## src/rtl/gpu_fill_engine_pkg.sv

```systemverilog
`default_nettype none
// ============================================================================
//  Module      : gpu_pkg
//  Description : Shared opcodes, FSM state encoding, command field positions
//                and geometry helpers for the GPU fill engine.
//  Revision    : 1.0  initial release
// ============================================================================
package gpu_pkg;

  // Header opcodes (cmd_data[15:0])
  localparam logic [15:0] GPU_OP_SWAP  = 16'd1;
  localparam logic [15:0] GPU_OP_PIXEL = 16'd2;
  localparam logic [15:0] GPU_OP_RECT  = 16'd3;

  // Header / argument field positions
  localparam int GPU_HDR_OP_MSB    = 15;
  localparam int GPU_HDR_COLOR_LSB = 16;
  localparam int GPU_ARG_X_LSB     = 0;
  localparam int GPU_ARG_X_MSB     = 9;
  localparam int GPU_ARG_Y_LSB     = 16;
  localparam int GPU_ARG_Y_MSB     = 25;

  // Coordinate datapath width: wide enough that x0 + w never wraps
  localparam int GPU_COORD_W = 11;

  typedef enum logic [2:0] {
    ST_IDLE      = 3'd0,
    ST_ARG0      = 3'd1,
    ST_ARG1      = 3'd2,
    ST_FILL      = 3'd3,
    ST_SWAP_WAIT = 3'd4
  } gpu_state_e;

  // Pixels per 32-bit VRAM word
  function automatic int gpu_ppw(input int bpp);
    return 32 / bpp;
  endfunction

  // VRAM words per screen row
  function automatic int gpu_wpr(input int width, input int bpp);
    return width / gpu_ppw(bpp);
  endfunction

endpackage
`default_nettype wire

```

## src/rtl/gpu_fill_engine_if.sv

```systemverilog
`default_nettype none
// ============================================================================
//  Module      : gpu_fill_engine_if
//  Description : Command stream and VRAM write port of the fill engine.
//                master : the fill engine (consumes commands, issues writes)
//                slave  : surrounding fabric (command FIFO + VRAM port)
//  Signals     : cmd_valid/cmd_data/cmd_ready  command word handshake
//                vram_we/addr/wdata/wmask/ready masked word write handshake
//  Revision    : 1.0  initial release
// ============================================================================
interface gpu_fill_engine_if #(
  parameter int AW = 19
);
  logic          cmd_valid;
  logic [31:0]   cmd_data;
  logic          cmd_ready;
  logic          vram_we;
  logic [AW-1:0] vram_addr;
  logic [31:0]   vram_wdata;
  logic [31:0]   vram_wmask;
  logic          vram_ready;

  modport master (
    input  cmd_valid, cmd_data, vram_ready,
    output cmd_ready, vram_we, vram_addr, vram_wdata, vram_wmask
  );

  modport slave (
    output cmd_valid, cmd_data, vram_ready,
    input  cmd_ready, vram_we, vram_addr, vram_wdata, vram_wmask
  );
endinterface
`default_nettype wire

```

## src/rtl/gpu_fill_engine_span_mask.sv

```systemverilog
`default_nettype none
// ============================================================================
//  Module      : gpu_span_mask
//  Description : Combinational per-bit write mask for one VRAM word. A pixel
//                slot s is enabled when (!lo_en_i || s >= lo_slot_i) and
//                (!hi_en_i || s <= hi_slot_i); each enabled slot sets its
//                BPP bits. Slots are LSB-first.
//  Ports       : lo_slot_i/hi_slot_i  span bounds within the word
//                lo_en_i/hi_en_i      apply lower/upper bound
//                mask_o               32-bit field mask
//  Revision    : 1.0  initial release
// ============================================================================
module gpu_span_mask
  import gpu_pkg::*;
#(
  parameter int BPP = 2
) (
  input  logic [4:0]  lo_slot_i,
  input  logic [4:0]  hi_slot_i,
  input  logic        lo_en_i,
  input  logic        hi_en_i,
  output logic [31:0] mask_o
);

  localparam int c_ppw = gpu_ppw(BPP);

  generate
    for (genvar s = 0; s < c_ppw; s++) begin : g_slot
      logic w_on;
      assign w_on = (!lo_en_i || (5'(s) >= lo_slot_i)) &&
                    (!hi_en_i || (5'(s) <= hi_slot_i));
      assign mask_o[s*BPP +: BPP] = {BPP{w_on}};
    end
  endgenerate

endmodule
`default_nettype wire

```

## src/rtl/gpu_fill_engine.sv

```systemverilog
`default_nettype none
// ============================================================================
//  Module      : gpu_fill_engine
//  Description : Executes PIXEL / RECT / SWAP commands, writing the work
//                framebuffer with masked word writes and owning the
//                double-buffer select. SWAP completes on the feeder's
//                frame_end.
//  Build macro : GPU_FILL_CLIP_EN - clip rects overhanging the screen edge
//                instead of rejecting them.
//  Ports       : clk, rst      clock, synchronous active-high reset
//                bus (master)  command stream + VRAM write port
//                frame_end     feeder fetched last word of frame (pulse)
//                vram_sel      work buffer index (display = ~vram_sel)
//                busy          engine not idle
//                err           command rejected (pulse)
//  Revision    : 1.0  initial release
// ============================================================================
module gpu_fill_engine
  import gpu_pkg::*;
#(
  parameter int BPP    = 2,
  parameter int WIDTH  = 640,
  parameter int HEIGHT = 480,
  parameter int AW     = 19
) (
  input  logic              clk,
  input  logic              rst,
  gpu_fill_engine_if.master bus,
  input  logic              frame_end,
  output logic              vram_sel,
  output logic              busy,
  output logic              err
);

  localparam int                     c_ppw      = gpu_ppw(BPP);
  localparam int                     c_ppw_lg   = $clog2(c_ppw);
  localparam logic [GPU_COORD_W-1:0] c_slot_msk = GPU_COORD_W'(c_ppw - 1);
  localparam logic [GPU_COORD_W-1:0] c_width    = GPU_COORD_W'(WIDTH);
  localparam logic [GPU_COORD_W-1:0] c_height   = GPU_COORD_W'(HEIGHT);
  localparam logic [AW-1:0]          c_wpr      = AW'(gpu_wpr(WIDTH, BPP));

  // --------------------------------------------------------------------------
  // Registers
  // --------------------------------------------------------------------------
  gpu_state_e             state_q, state_d;
  logic                   rect_q, rect_d;
  logic [BPP-1:0]         color_q, color_d;
  logic [GPU_COORD_W-1:0] x0_q, x0_d, y0_q, y0_d;
  logic [GPU_COORD_W-1:0] fw_q, fw_d, lw_q, lw_d, col_q, col_d, rows_q, rows_d;
  logic [4:0]             lo_q, lo_d, hi_q, hi_d;
  logic [AW-1:0]          row_base_q, row_base_d, addr_q, addr_d;
  logic                   we_q, we_d, sel_q, sel_d, err_q, err_d;
  logic [31:0]            wdata_q, wdata_d, wmask_q, wmask_d;

  // --------------------------------------------------------------------------
  // Argument validation / span setup (valid only in the final-argument cycle)
  // --------------------------------------------------------------------------
  logic [GPU_COORD_W-1:0] w_arg_x, w_arg_y;
  logic [GPU_COORD_W-1:0] w_vx, w_vy, w_vw, w_vh, w_ew, w_eh, w_xend;
  logic [GPU_COORD_W-1:0] w_fw, w_lw, w_lo_full, w_hi_full;
  logic [4:0]             w_lo, w_hi;
  logic [AW-1:0]          w_row_base;
  logic                   w_arg_done, w_zero, w_oob, w_over_x, w_over_y;
  logic                   w_reject, w_load, w_bad;
  logic                   w_unused_bits;

  assign w_arg_x = {1'b0, bus.cmd_data[GPU_ARG_X_MSB:GPU_ARG_X_LSB]};
  assign w_arg_y = {1'b0, bus.cmd_data[GPU_ARG_Y_MSB:GPU_ARG_Y_LSB]};
  assign w_unused_bits = ^bus.cmd_data[31:26];

  // PIXEL finishes in ARG0 as a 1x1 rect; RECT finishes in ARG1 with the
  // origin already latched and the extent arriving on the bus.
  assign w_arg_done = bus.cmd_valid &&
                      ((state_q == ST_ARG1) || ((state_q == ST_ARG0) && !rect_q));
  assign w_vx = (state_q == ST_ARG1) ? x0_q    : w_arg_x;
  assign w_vy = (state_q == ST_ARG1) ? y0_q    : w_arg_y;
  assign w_vw = (state_q == ST_ARG1) ? w_arg_x : GPU_COORD_W'(1);
  assign w_vh = (state_q == ST_ARG1) ? w_arg_y : GPU_COORD_W'(1);

  assign w_zero   = (w_vw == '0) || (w_vh == '0);
  assign w_oob    = (w_vx >= c_width) || (w_vy >= c_height);
  assign w_over_x = (w_vx + w_vw) > c_width;
  assign w_over_y = (w_vy + w_vh) > c_height;

`ifdef GPU_FILL_CLIP_EN
  assign w_ew     = w_over_x ? (c_width - w_vx)  : w_vw;
  assign w_eh     = w_over_y ? (c_height - w_vy) : w_vh;
  assign w_reject = 1'b0;
`else
  assign w_ew     = w_vw;
  assign w_eh     = w_vh;
  assign w_reject = w_over_x || w_over_y;
`endif

  assign w_load = w_arg_done && !w_zero && !w_oob && !w_reject;
  assign w_bad  = w_arg_done && !w_zero && (w_oob || w_reject);

  assign w_xend     = w_vx + w_ew - GPU_COORD_W'(1);
  assign w_fw       = w_vx >> c_ppw_lg;
  assign w_lw       = w_xend >> c_ppw_lg;
  assign w_lo_full  = w_vx & c_slot_msk;
  assign w_hi_full  = w_xend & c_slot_msk;
  assign w_lo       = w_lo_full[4:0];
  assign w_hi       = w_hi_full[4:0];
  assign w_row_base = AW'(w_vy) * c_wpr;

  // --------------------------------------------------------------------------
  // Mask for the word presented next: either the first word of a new command
  // or the successor of the word being accepted (wrapping to the next row).
  // --------------------------------------------------------------------------
  logic [GPU_COORD_W-1:0] w_m_col, w_m_fw, w_m_lw;
  logic [4:0]             w_m_lo, w_m_hi;
  logic [31:0]            w_mask;

  always_comb begin
    if (w_load) begin
      w_m_col = w_fw;
      w_m_fw  = w_fw;
      w_m_lw  = w_lw;
      w_m_lo  = w_lo;
      w_m_hi  = w_hi;
    end else begin
      w_m_col = (col_q == lw_q) ? fw_q : (col_q + GPU_COORD_W'(1));
      w_m_fw  = fw_q;
      w_m_lw  = lw_q;
      w_m_lo  = lo_q;
      w_m_hi  = hi_q;
    end
  end

  gpu_span_mask #(
    .BPP (BPP)
  ) u_span_mask (
    .lo_slot_i (w_m_lo),
    .hi_slot_i (w_m_hi),
    .lo_en_i   (w_m_col == w_m_fw),
    .hi_en_i   (w_m_col == w_m_lw),
    .mask_o    (w_mask)
  );

  // --------------------------------------------------------------------------
  // FSM: next state and datapath
  // --------------------------------------------------------------------------
  always_comb begin
    state_d    = state_q;
    rect_d     = rect_q;
    color_d    = color_q;
    x0_d       = x0_q;
    y0_d       = y0_q;
    fw_d       = fw_q;
    lw_d       = lw_q;
    col_d      = col_q;
    rows_d     = rows_q;
    lo_d       = lo_q;
    hi_d       = hi_q;
    row_base_d = row_base_q;
    addr_d     = addr_q;
    we_d       = we_q;
    sel_d      = sel_q;
    wdata_d    = wdata_q;
    wmask_d    = wmask_q;
    err_d      = w_bad;

    case (state_q)
      ST_IDLE: begin
        if (bus.cmd_valid) begin
          color_d = bus.cmd_data[GPU_HDR_COLOR_LSB +: BPP];
          case (bus.cmd_data[GPU_HDR_OP_MSB:0])
            GPU_OP_SWAP:  state_d = ST_SWAP_WAIT;
            GPU_OP_PIXEL: begin rect_d = 1'b0; state_d = ST_ARG0; end
            GPU_OP_RECT:  begin rect_d = 1'b1; state_d = ST_ARG0; end
            default:      err_d = 1'b1;
          endcase
        end
      end
      ST_ARG0: begin
        if (bus.cmd_valid) begin
          x0_d = w_arg_x;
          y0_d = w_arg_y;
          if (rect_q) state_d = ST_ARG1;
          else        state_d = w_load ? ST_FILL : ST_IDLE;
        end
      end
      ST_ARG1: begin
        if (bus.cmd_valid) state_d = w_load ? ST_FILL : ST_IDLE;
      end
      ST_FILL: begin
        if (bus.vram_ready) begin
          if ((col_q == lw_q) && (rows_q == '0)) begin
            we_d    = 1'b0;
            state_d = ST_IDLE;
          end else begin
            col_d   = w_m_col;
            wmask_d = w_mask;
            if (col_q == lw_q) begin
              rows_d     = rows_q - GPU_COORD_W'(1);
              row_base_d = row_base_q + c_wpr;
              addr_d     = row_base_q + c_wpr + AW'(fw_q);
            end else begin
              addr_d = addr_q + AW'(1);
            end
          end
        end
      end
      ST_SWAP_WAIT: begin
        if (frame_end) begin
          sel_d   = ~sel_q;
          state_d = ST_IDLE;
        end
      end
      default: state_d = ST_IDLE;
    endcase

    // First word of an accepted command goes out the cycle after the last
    // argument word.
    if (w_load) begin
      fw_d       = w_fw;
      lw_d       = w_lw;
      lo_d       = w_lo;
      hi_d       = w_hi;
      col_d      = w_fw;
      rows_d     = w_eh - GPU_COORD_W'(1);
      row_base_d = w_row_base;
      addr_d     = w_row_base + AW'(w_fw);
      wdata_d    = {c_ppw{color_q}};
      wmask_d    = w_mask;
      we_d       = 1'b1;
    end
  end

  always_ff @(posedge clk) begin
    if (rst) state_q <= ST_IDLE;
    else     state_q <= state_d;
  end

  always_ff @(posedge clk) begin
    if (rst) begin
      rect_q     <= 1'b0;
      color_q    <= '0;
      x0_q       <= '0;
      y0_q       <= '0;
      fw_q       <= '0;
      lw_q       <= '0;
      col_q      <= '0;
      rows_q     <= '0;
      lo_q       <= '0;
      hi_q       <= '0;
      row_base_q <= '0;
      addr_q     <= '0;
      we_q       <= 1'b0;
      sel_q      <= 1'b0;
      wdata_q    <= '0;
      wmask_q    <= '0;
      err_q      <= 1'b0;
    end else begin
      rect_q     <= rect_d;
      color_q    <= color_d;
      x0_q       <= x0_d;
      y0_q       <= y0_d;
      fw_q       <= fw_d;
      lw_q       <= lw_d;
      col_q      <= col_d;
      rows_q     <= rows_d;
      lo_q       <= lo_d;
      hi_q       <= hi_d;
      row_base_q <= row_base_d;
      addr_q     <= addr_d;
      we_q       <= we_d;
      sel_q      <= sel_d;
      wdata_q    <= wdata_d;
      wmask_q    <= wmask_d;
      err_q      <= err_d;
    end
  end

  // --------------------------------------------------------------------------
  // Outputs
  // --------------------------------------------------------------------------
  assign bus.cmd_ready  = (state_q == ST_IDLE) || (state_q == ST_ARG0) ||
                          (state_q == ST_ARG1);
  assign bus.vram_we    = we_q;
  assign bus.vram_addr  = addr_q;
  assign bus.vram_wdata = wdata_q;
  assign bus.vram_wmask = wmask_q;
  assign vram_sel       = sel_q;
  assign busy           = (state_q != ST_IDLE);
  assign err            = err_q;

endmodule
`default_nettype wire

```

## src/flat_wrapper.sv

```systemverilog
// flat-port wrapper written by rule: the top's interface ports become plain ports
module gpu_fill_engine_flat import gpu_pkg::*;
#(
  parameter int BPP    = 2,
  parameter int WIDTH  = 640,
  parameter int HEIGHT = 480,
  parameter int AW     = 19
)
  (clk, rst, frame_end, vram_sel, busy, err, bus_cmd_valid, bus_cmd_data, bus_vram_ready, bus_cmd_ready, bus_vram_we, bus_vram_addr, bus_vram_wdata, bus_vram_wmask);
  gpu_fill_engine_if #(.AW(AW)) bus_i ();
  input  logic clk;
  input  logic rst;
  input  logic frame_end;
  output logic vram_sel;
  output logic busy;
  output logic err;
  input wire logic [$bits(bus_i.cmd_valid)-1:0] bus_cmd_valid;
  input wire logic [$bits(bus_i.cmd_data)-1:0] bus_cmd_data;
  input wire logic [$bits(bus_i.vram_ready)-1:0] bus_vram_ready;
  output wire logic [$bits(bus_i.cmd_ready)-1:0] bus_cmd_ready;
  output wire logic [$bits(bus_i.vram_we)-1:0] bus_vram_we;
  output wire logic [$bits(bus_i.vram_addr)-1:0] bus_vram_addr;
  output wire logic [$bits(bus_i.vram_wdata)-1:0] bus_vram_wdata;
  output wire logic [$bits(bus_i.vram_wmask)-1:0] bus_vram_wmask;
  assign bus_i.cmd_valid = bus_cmd_valid;
  assign bus_i.cmd_data = bus_cmd_data;
  assign bus_i.vram_ready = bus_vram_ready;
  assign bus_cmd_ready = bus_i.cmd_ready;
  assign bus_vram_we = bus_i.vram_we;
  assign bus_vram_addr = bus_i.vram_addr;
  assign bus_vram_wdata = bus_i.vram_wdata;
  assign bus_vram_wmask = bus_i.vram_wmask;
  gpu_fill_engine #(.BPP(BPP), .WIDTH(WIDTH), .HEIGHT(HEIGHT), .AW(AW)) u_core (.clk(clk), .rst(rst), .bus(bus_i), .frame_end(frame_end), .vram_sel(vram_sel), .busy(busy), .err(err));
endmodule
```

## config.mk

```make
export PLATFORM = asap7
export DESIGN_NAME = gpu_fill_engine_flat
export DESIGN_NICKNAME = d
export VERILOG_FILES = /design/src/rtl/gpu_fill_engine_pkg.sv /design/src/rtl/gpu_fill_engine_if.sv /design/src/rtl/gpu_fill_engine_span_mask.sv /design/src/rtl/gpu_fill_engine.sv /design/src/flat_wrapper.sv
export SDC_FILE = /design/constraint.sdc
export NUM_CORES = 1
export LEC_CHECK = 0
export BUFFER_PORTS_ARGS = -buffer_cell BUFx4_ASAP7_75t_R
export CAP_MARGIN = 30
export CORE_UTILIZATION = 35
export CORNER = TC
export DETAILED_ROUTE_END_ITERATION = 16
export PLACE_DENSITY = 0.54
export SETUP_SLACK_MARGIN = 15.0
export SLEW_MARGIN = 20
export SYNTH_ARGS = -nofsm -noshare
export SYNTH_HDL_FRONTEND = slang
export SYNTH_HIERARCHICAL = 1
export SYNTH_MINIMUM_KEEP_SIZE = 0
export SYNTH_SLANG_ARGS = --single-unit
export TNS_END_PERCENT = 10
```

## constraint.sdc

```tcl
# times in ps, capacitances in fF
create_clock -name clk -period 2240 [get_ports clk]
set_input_delay 224 -clock clk [delete_from_list [all_inputs] [get_ports clk]]
set_output_delay 224 -clock clk [all_outputs]
set_load 10 [all_outputs]
```

==> impl_metrics.ini <==
[outcome]
status = complete, no violations

[floorplan]
die_x_um = 24.23
initial_core_util = 0.3521
placeableCoreArea_um2 = 491.4
num_io_pins = 125
die_y_um = 24.23
dieArea_um2 = 587.2
rows = 82

[sta]
tns_ps = 0
setup_ws_ps = 1029
worst_slew_pin_slew_ps = 195.9
finalSetupViolCount = 0
rsz0062_at_grt = no
max_freq_mhz = 825.6
finalCriticalPeriod_ps = 1211
slew_headroom = 0.3877
period_share = 0.5407
drv_slew = 0
finClkSkew_ps = 8.555
final_hold_viol_count = 0
hold_ws_ps = 55.18

[clocking]
clock_sinks = 152
cts_inserted_buffers = 17
insertion_delay_ps = 82
clockBufferDepth = 2
cts_root_buffer = BUFx8
path_clk_slew_ps = 13
cts-hold-fix-buffers = 0
cts_tree = built
cts_max_level = 4
cts_resized = 0
cts_setup_buffers = 0

[worst_setup_path]
cp_common_cell = OR4x1
critPathCaptureType = flop
critPathMaxFanout = 50
crit_path_top_delay_cell = INVx1
rrSetupSlack_ps = 1029
worstPathRequired_ps = 2312
critPathKind = flop to flop
cp.arrival_ps = 1283
crit_path_max_incr_delay_ps = 87
startpoint_type = flop

[routing]
vias_per_cell = 7.842
first_pass_iters = 4
wire_per_inst_um = 2.526
drtIter0Drc = 256
num_vias = 12700
final_antenna_net_count = 0
drt_wl_total_um = 4089
drcViolationCount = 0

[synthesis]
yosysWarnings = 34
syn_area_per_cell_um2 = 0.1188
yosysMostFrequentCell = DFFHQNx1
synth_comb_area_leader = compound AO/OA/AOI/OAI gates
synthTopCellsByCount = DFFHQNx1 (152), INVx1 (144), BUFx2 (138)
ys_seq_elements = 152
synth_flop_cell = DFFHQNx1
ys_types = 49
synth_compound_area_frac = 0.2816
syn_area_um2 = 173.0
yosys-top-cells-area = DFFHQNx1 (26%), OA211x2 (7.1%), AO21x1 (6.7%), XNOR2x2 (6.0%), BUFx2 (5.8%)
synth_top_area_frac = 0.2562
synth_nets = 1507
synth-seq-area-share = 0.2562
postSynth.asyncResetShare = 0
synth_simple_gate_area_frac = 0.2267
yosys.area.top_type = DFFHQNx1
synth_xor_area_frac = 0.1048
yosys.area_share.adder = 0.02216
syn_inst = 1457

[final_layout]
multi_input_area_um2 = 109.9
fillers = 2445
register_area_um2 = 44.32
drive_gt1_frac = 0.3945
area_growth_pct = 7.289
finalNonFillerCells = 1619
nNetsFinal = 1495
antennaDiodeCount = 0

[placed_design]
dp_hpwl_um = 2918
gp_congestion = 0.5490
post-place-ws_ps = 986.8
dp.cells = 1588
port_buffers = 118

[power_and_ir_drop]
ir_drop_mv = 0.4160
leakage_nw = 205.4
total_power_mw = 0.1982
power.density_nw_per_um2 = 1067

[job]
max-cap-violations = 0

[global_route]
grt.total_usage = 0.08306
grt_max_degree = 104
grt_pass1_vias = 11160
grt_pass1_wl_um = 6151
grt-ovfl-total = 0

[min_path]
hp-class = flop to flop
==> per-stage QoR <==
stage            util  area (µm²)
2_1_floorplan       -       173.0
3_3_place_gp   0.3628       178.3
3_5_place_dp   0.3628       178.3
4_1_cts        0.3765       185.0
5_1_grt        0.3778       185.6
6_report       0.3778       185.6
==> per-layer routing <==
| layer | vias to the layer above | global-route usage | routed length (µm) |
|---|---|---|---|
| M7 | - | 0 | 0 |
| M6 | 0 | 0 | 0 |
| M5 | 0 | 0.01537 | 78 |
| M4 | 92 | 0.02040 | 262 |
| M3 | 605 | 0.1556 | 1875 |
| M2 | 7080 | 0.2139 | 1872 |
| M1 | 4919 | - | - |
==> area by class of cell <==
class,instances,share of cell area
clock buffer,28,0.03574
clock inverter,1,0.0003927
inverter,146,0.03464
multi-input combinational,999,0.5921
sequential,152,0.2388
tap,164,0.02576
timing repair buffer,129,0.07257
==> critical path, delay by kind of cell, from the launching register on <==
family / cells / cell delay, ps
adder cells (fa/ha/maj): 3 / 85
flip-flops: 1 / 85
AND/OR/NAND/NOR: 12 / 532
buffers and inverters: 4 / 200
AO/OA/AOI/OAI: 11 / 286
==> sequential cells by signal (all words and copies together) (netlist names) <==
register / count
u_core/bus.vram_wmask: 32
u_core/bus.vram_addr: 19
u_core/row_base_q: 16
u_core/col_q: 11
u_core/fw_q: 11
u_core/lw_q: 11
u_core/rows_q: 11
u_core/x0_q: 10
u_core/y0_q: 10
u_core/hi_q: 5
u_core/lo_q: 5
u_core/state_q: 3
u_core/bus.vram_wdata: 2
u_core/color_q: 2
u_core/bus.vram_we: 1
u_core/err: 1
u_core/rect_q: 1
u_core/vram_sel: 1
==> kinds of logic (layout without fill, tap and decap cells) <==
family | count (synthesis) | in the layout
compound gates | 437 | 437
xor+xnor | 113 | 113
fa+ha+maj | 22 | 22
buf+inv | 306 | 304
flops | 152 | 152
simple gates | 427 | 427
==> report_power, final <==
group	leakage (nW)	total [mW]	internal (mW)	switching, mW
combinational	162	0.0209	0.00918	0.0116
clock	10.2	0.0960	0.0606	0.0354
sequential	33.2	0.0812	0.0811	0.0000755
total	205	0.198	0.151	0.0470
==> placed cells by master (no fill, tap or decap), drive strengths merged, types with 53 or more instances in the layout <==
master and instances:
AO21 133, AND2 69, DFFHQN 152, OA21 72, OR3 71, OA211 105
BUF 157, XNOR2 65, INV 147, AND3 53, NOR2 58, NAND2 79
==> final timing paths <==
check | startpoint | to | cells after the start
worst min register to register | u_core/rows_q[10]$_SDFFE_PP0P_ | u_core/rows_q[10]$_SDFFE_PP0P_ | 1
worst max-delay path | u_core/state_q[1]$_SDFFE_PP0P_ | u_core/bus.vram_wmask[5]$_SDFFE_PP0P_ | 30
worst max register to register | u_core/state_q[1]$_SDFFE_PP0P_ | u_core/bus.vram_wmask[5]$_SDFFE_PP0P_ | 30
worst min-delay path | u_core/rows_q[10]$_SDFFE_PP0P_ | u_core/rows_q[10]$_SDFFE_PP0P_ | 1
(Power assumes the default switching activity.)
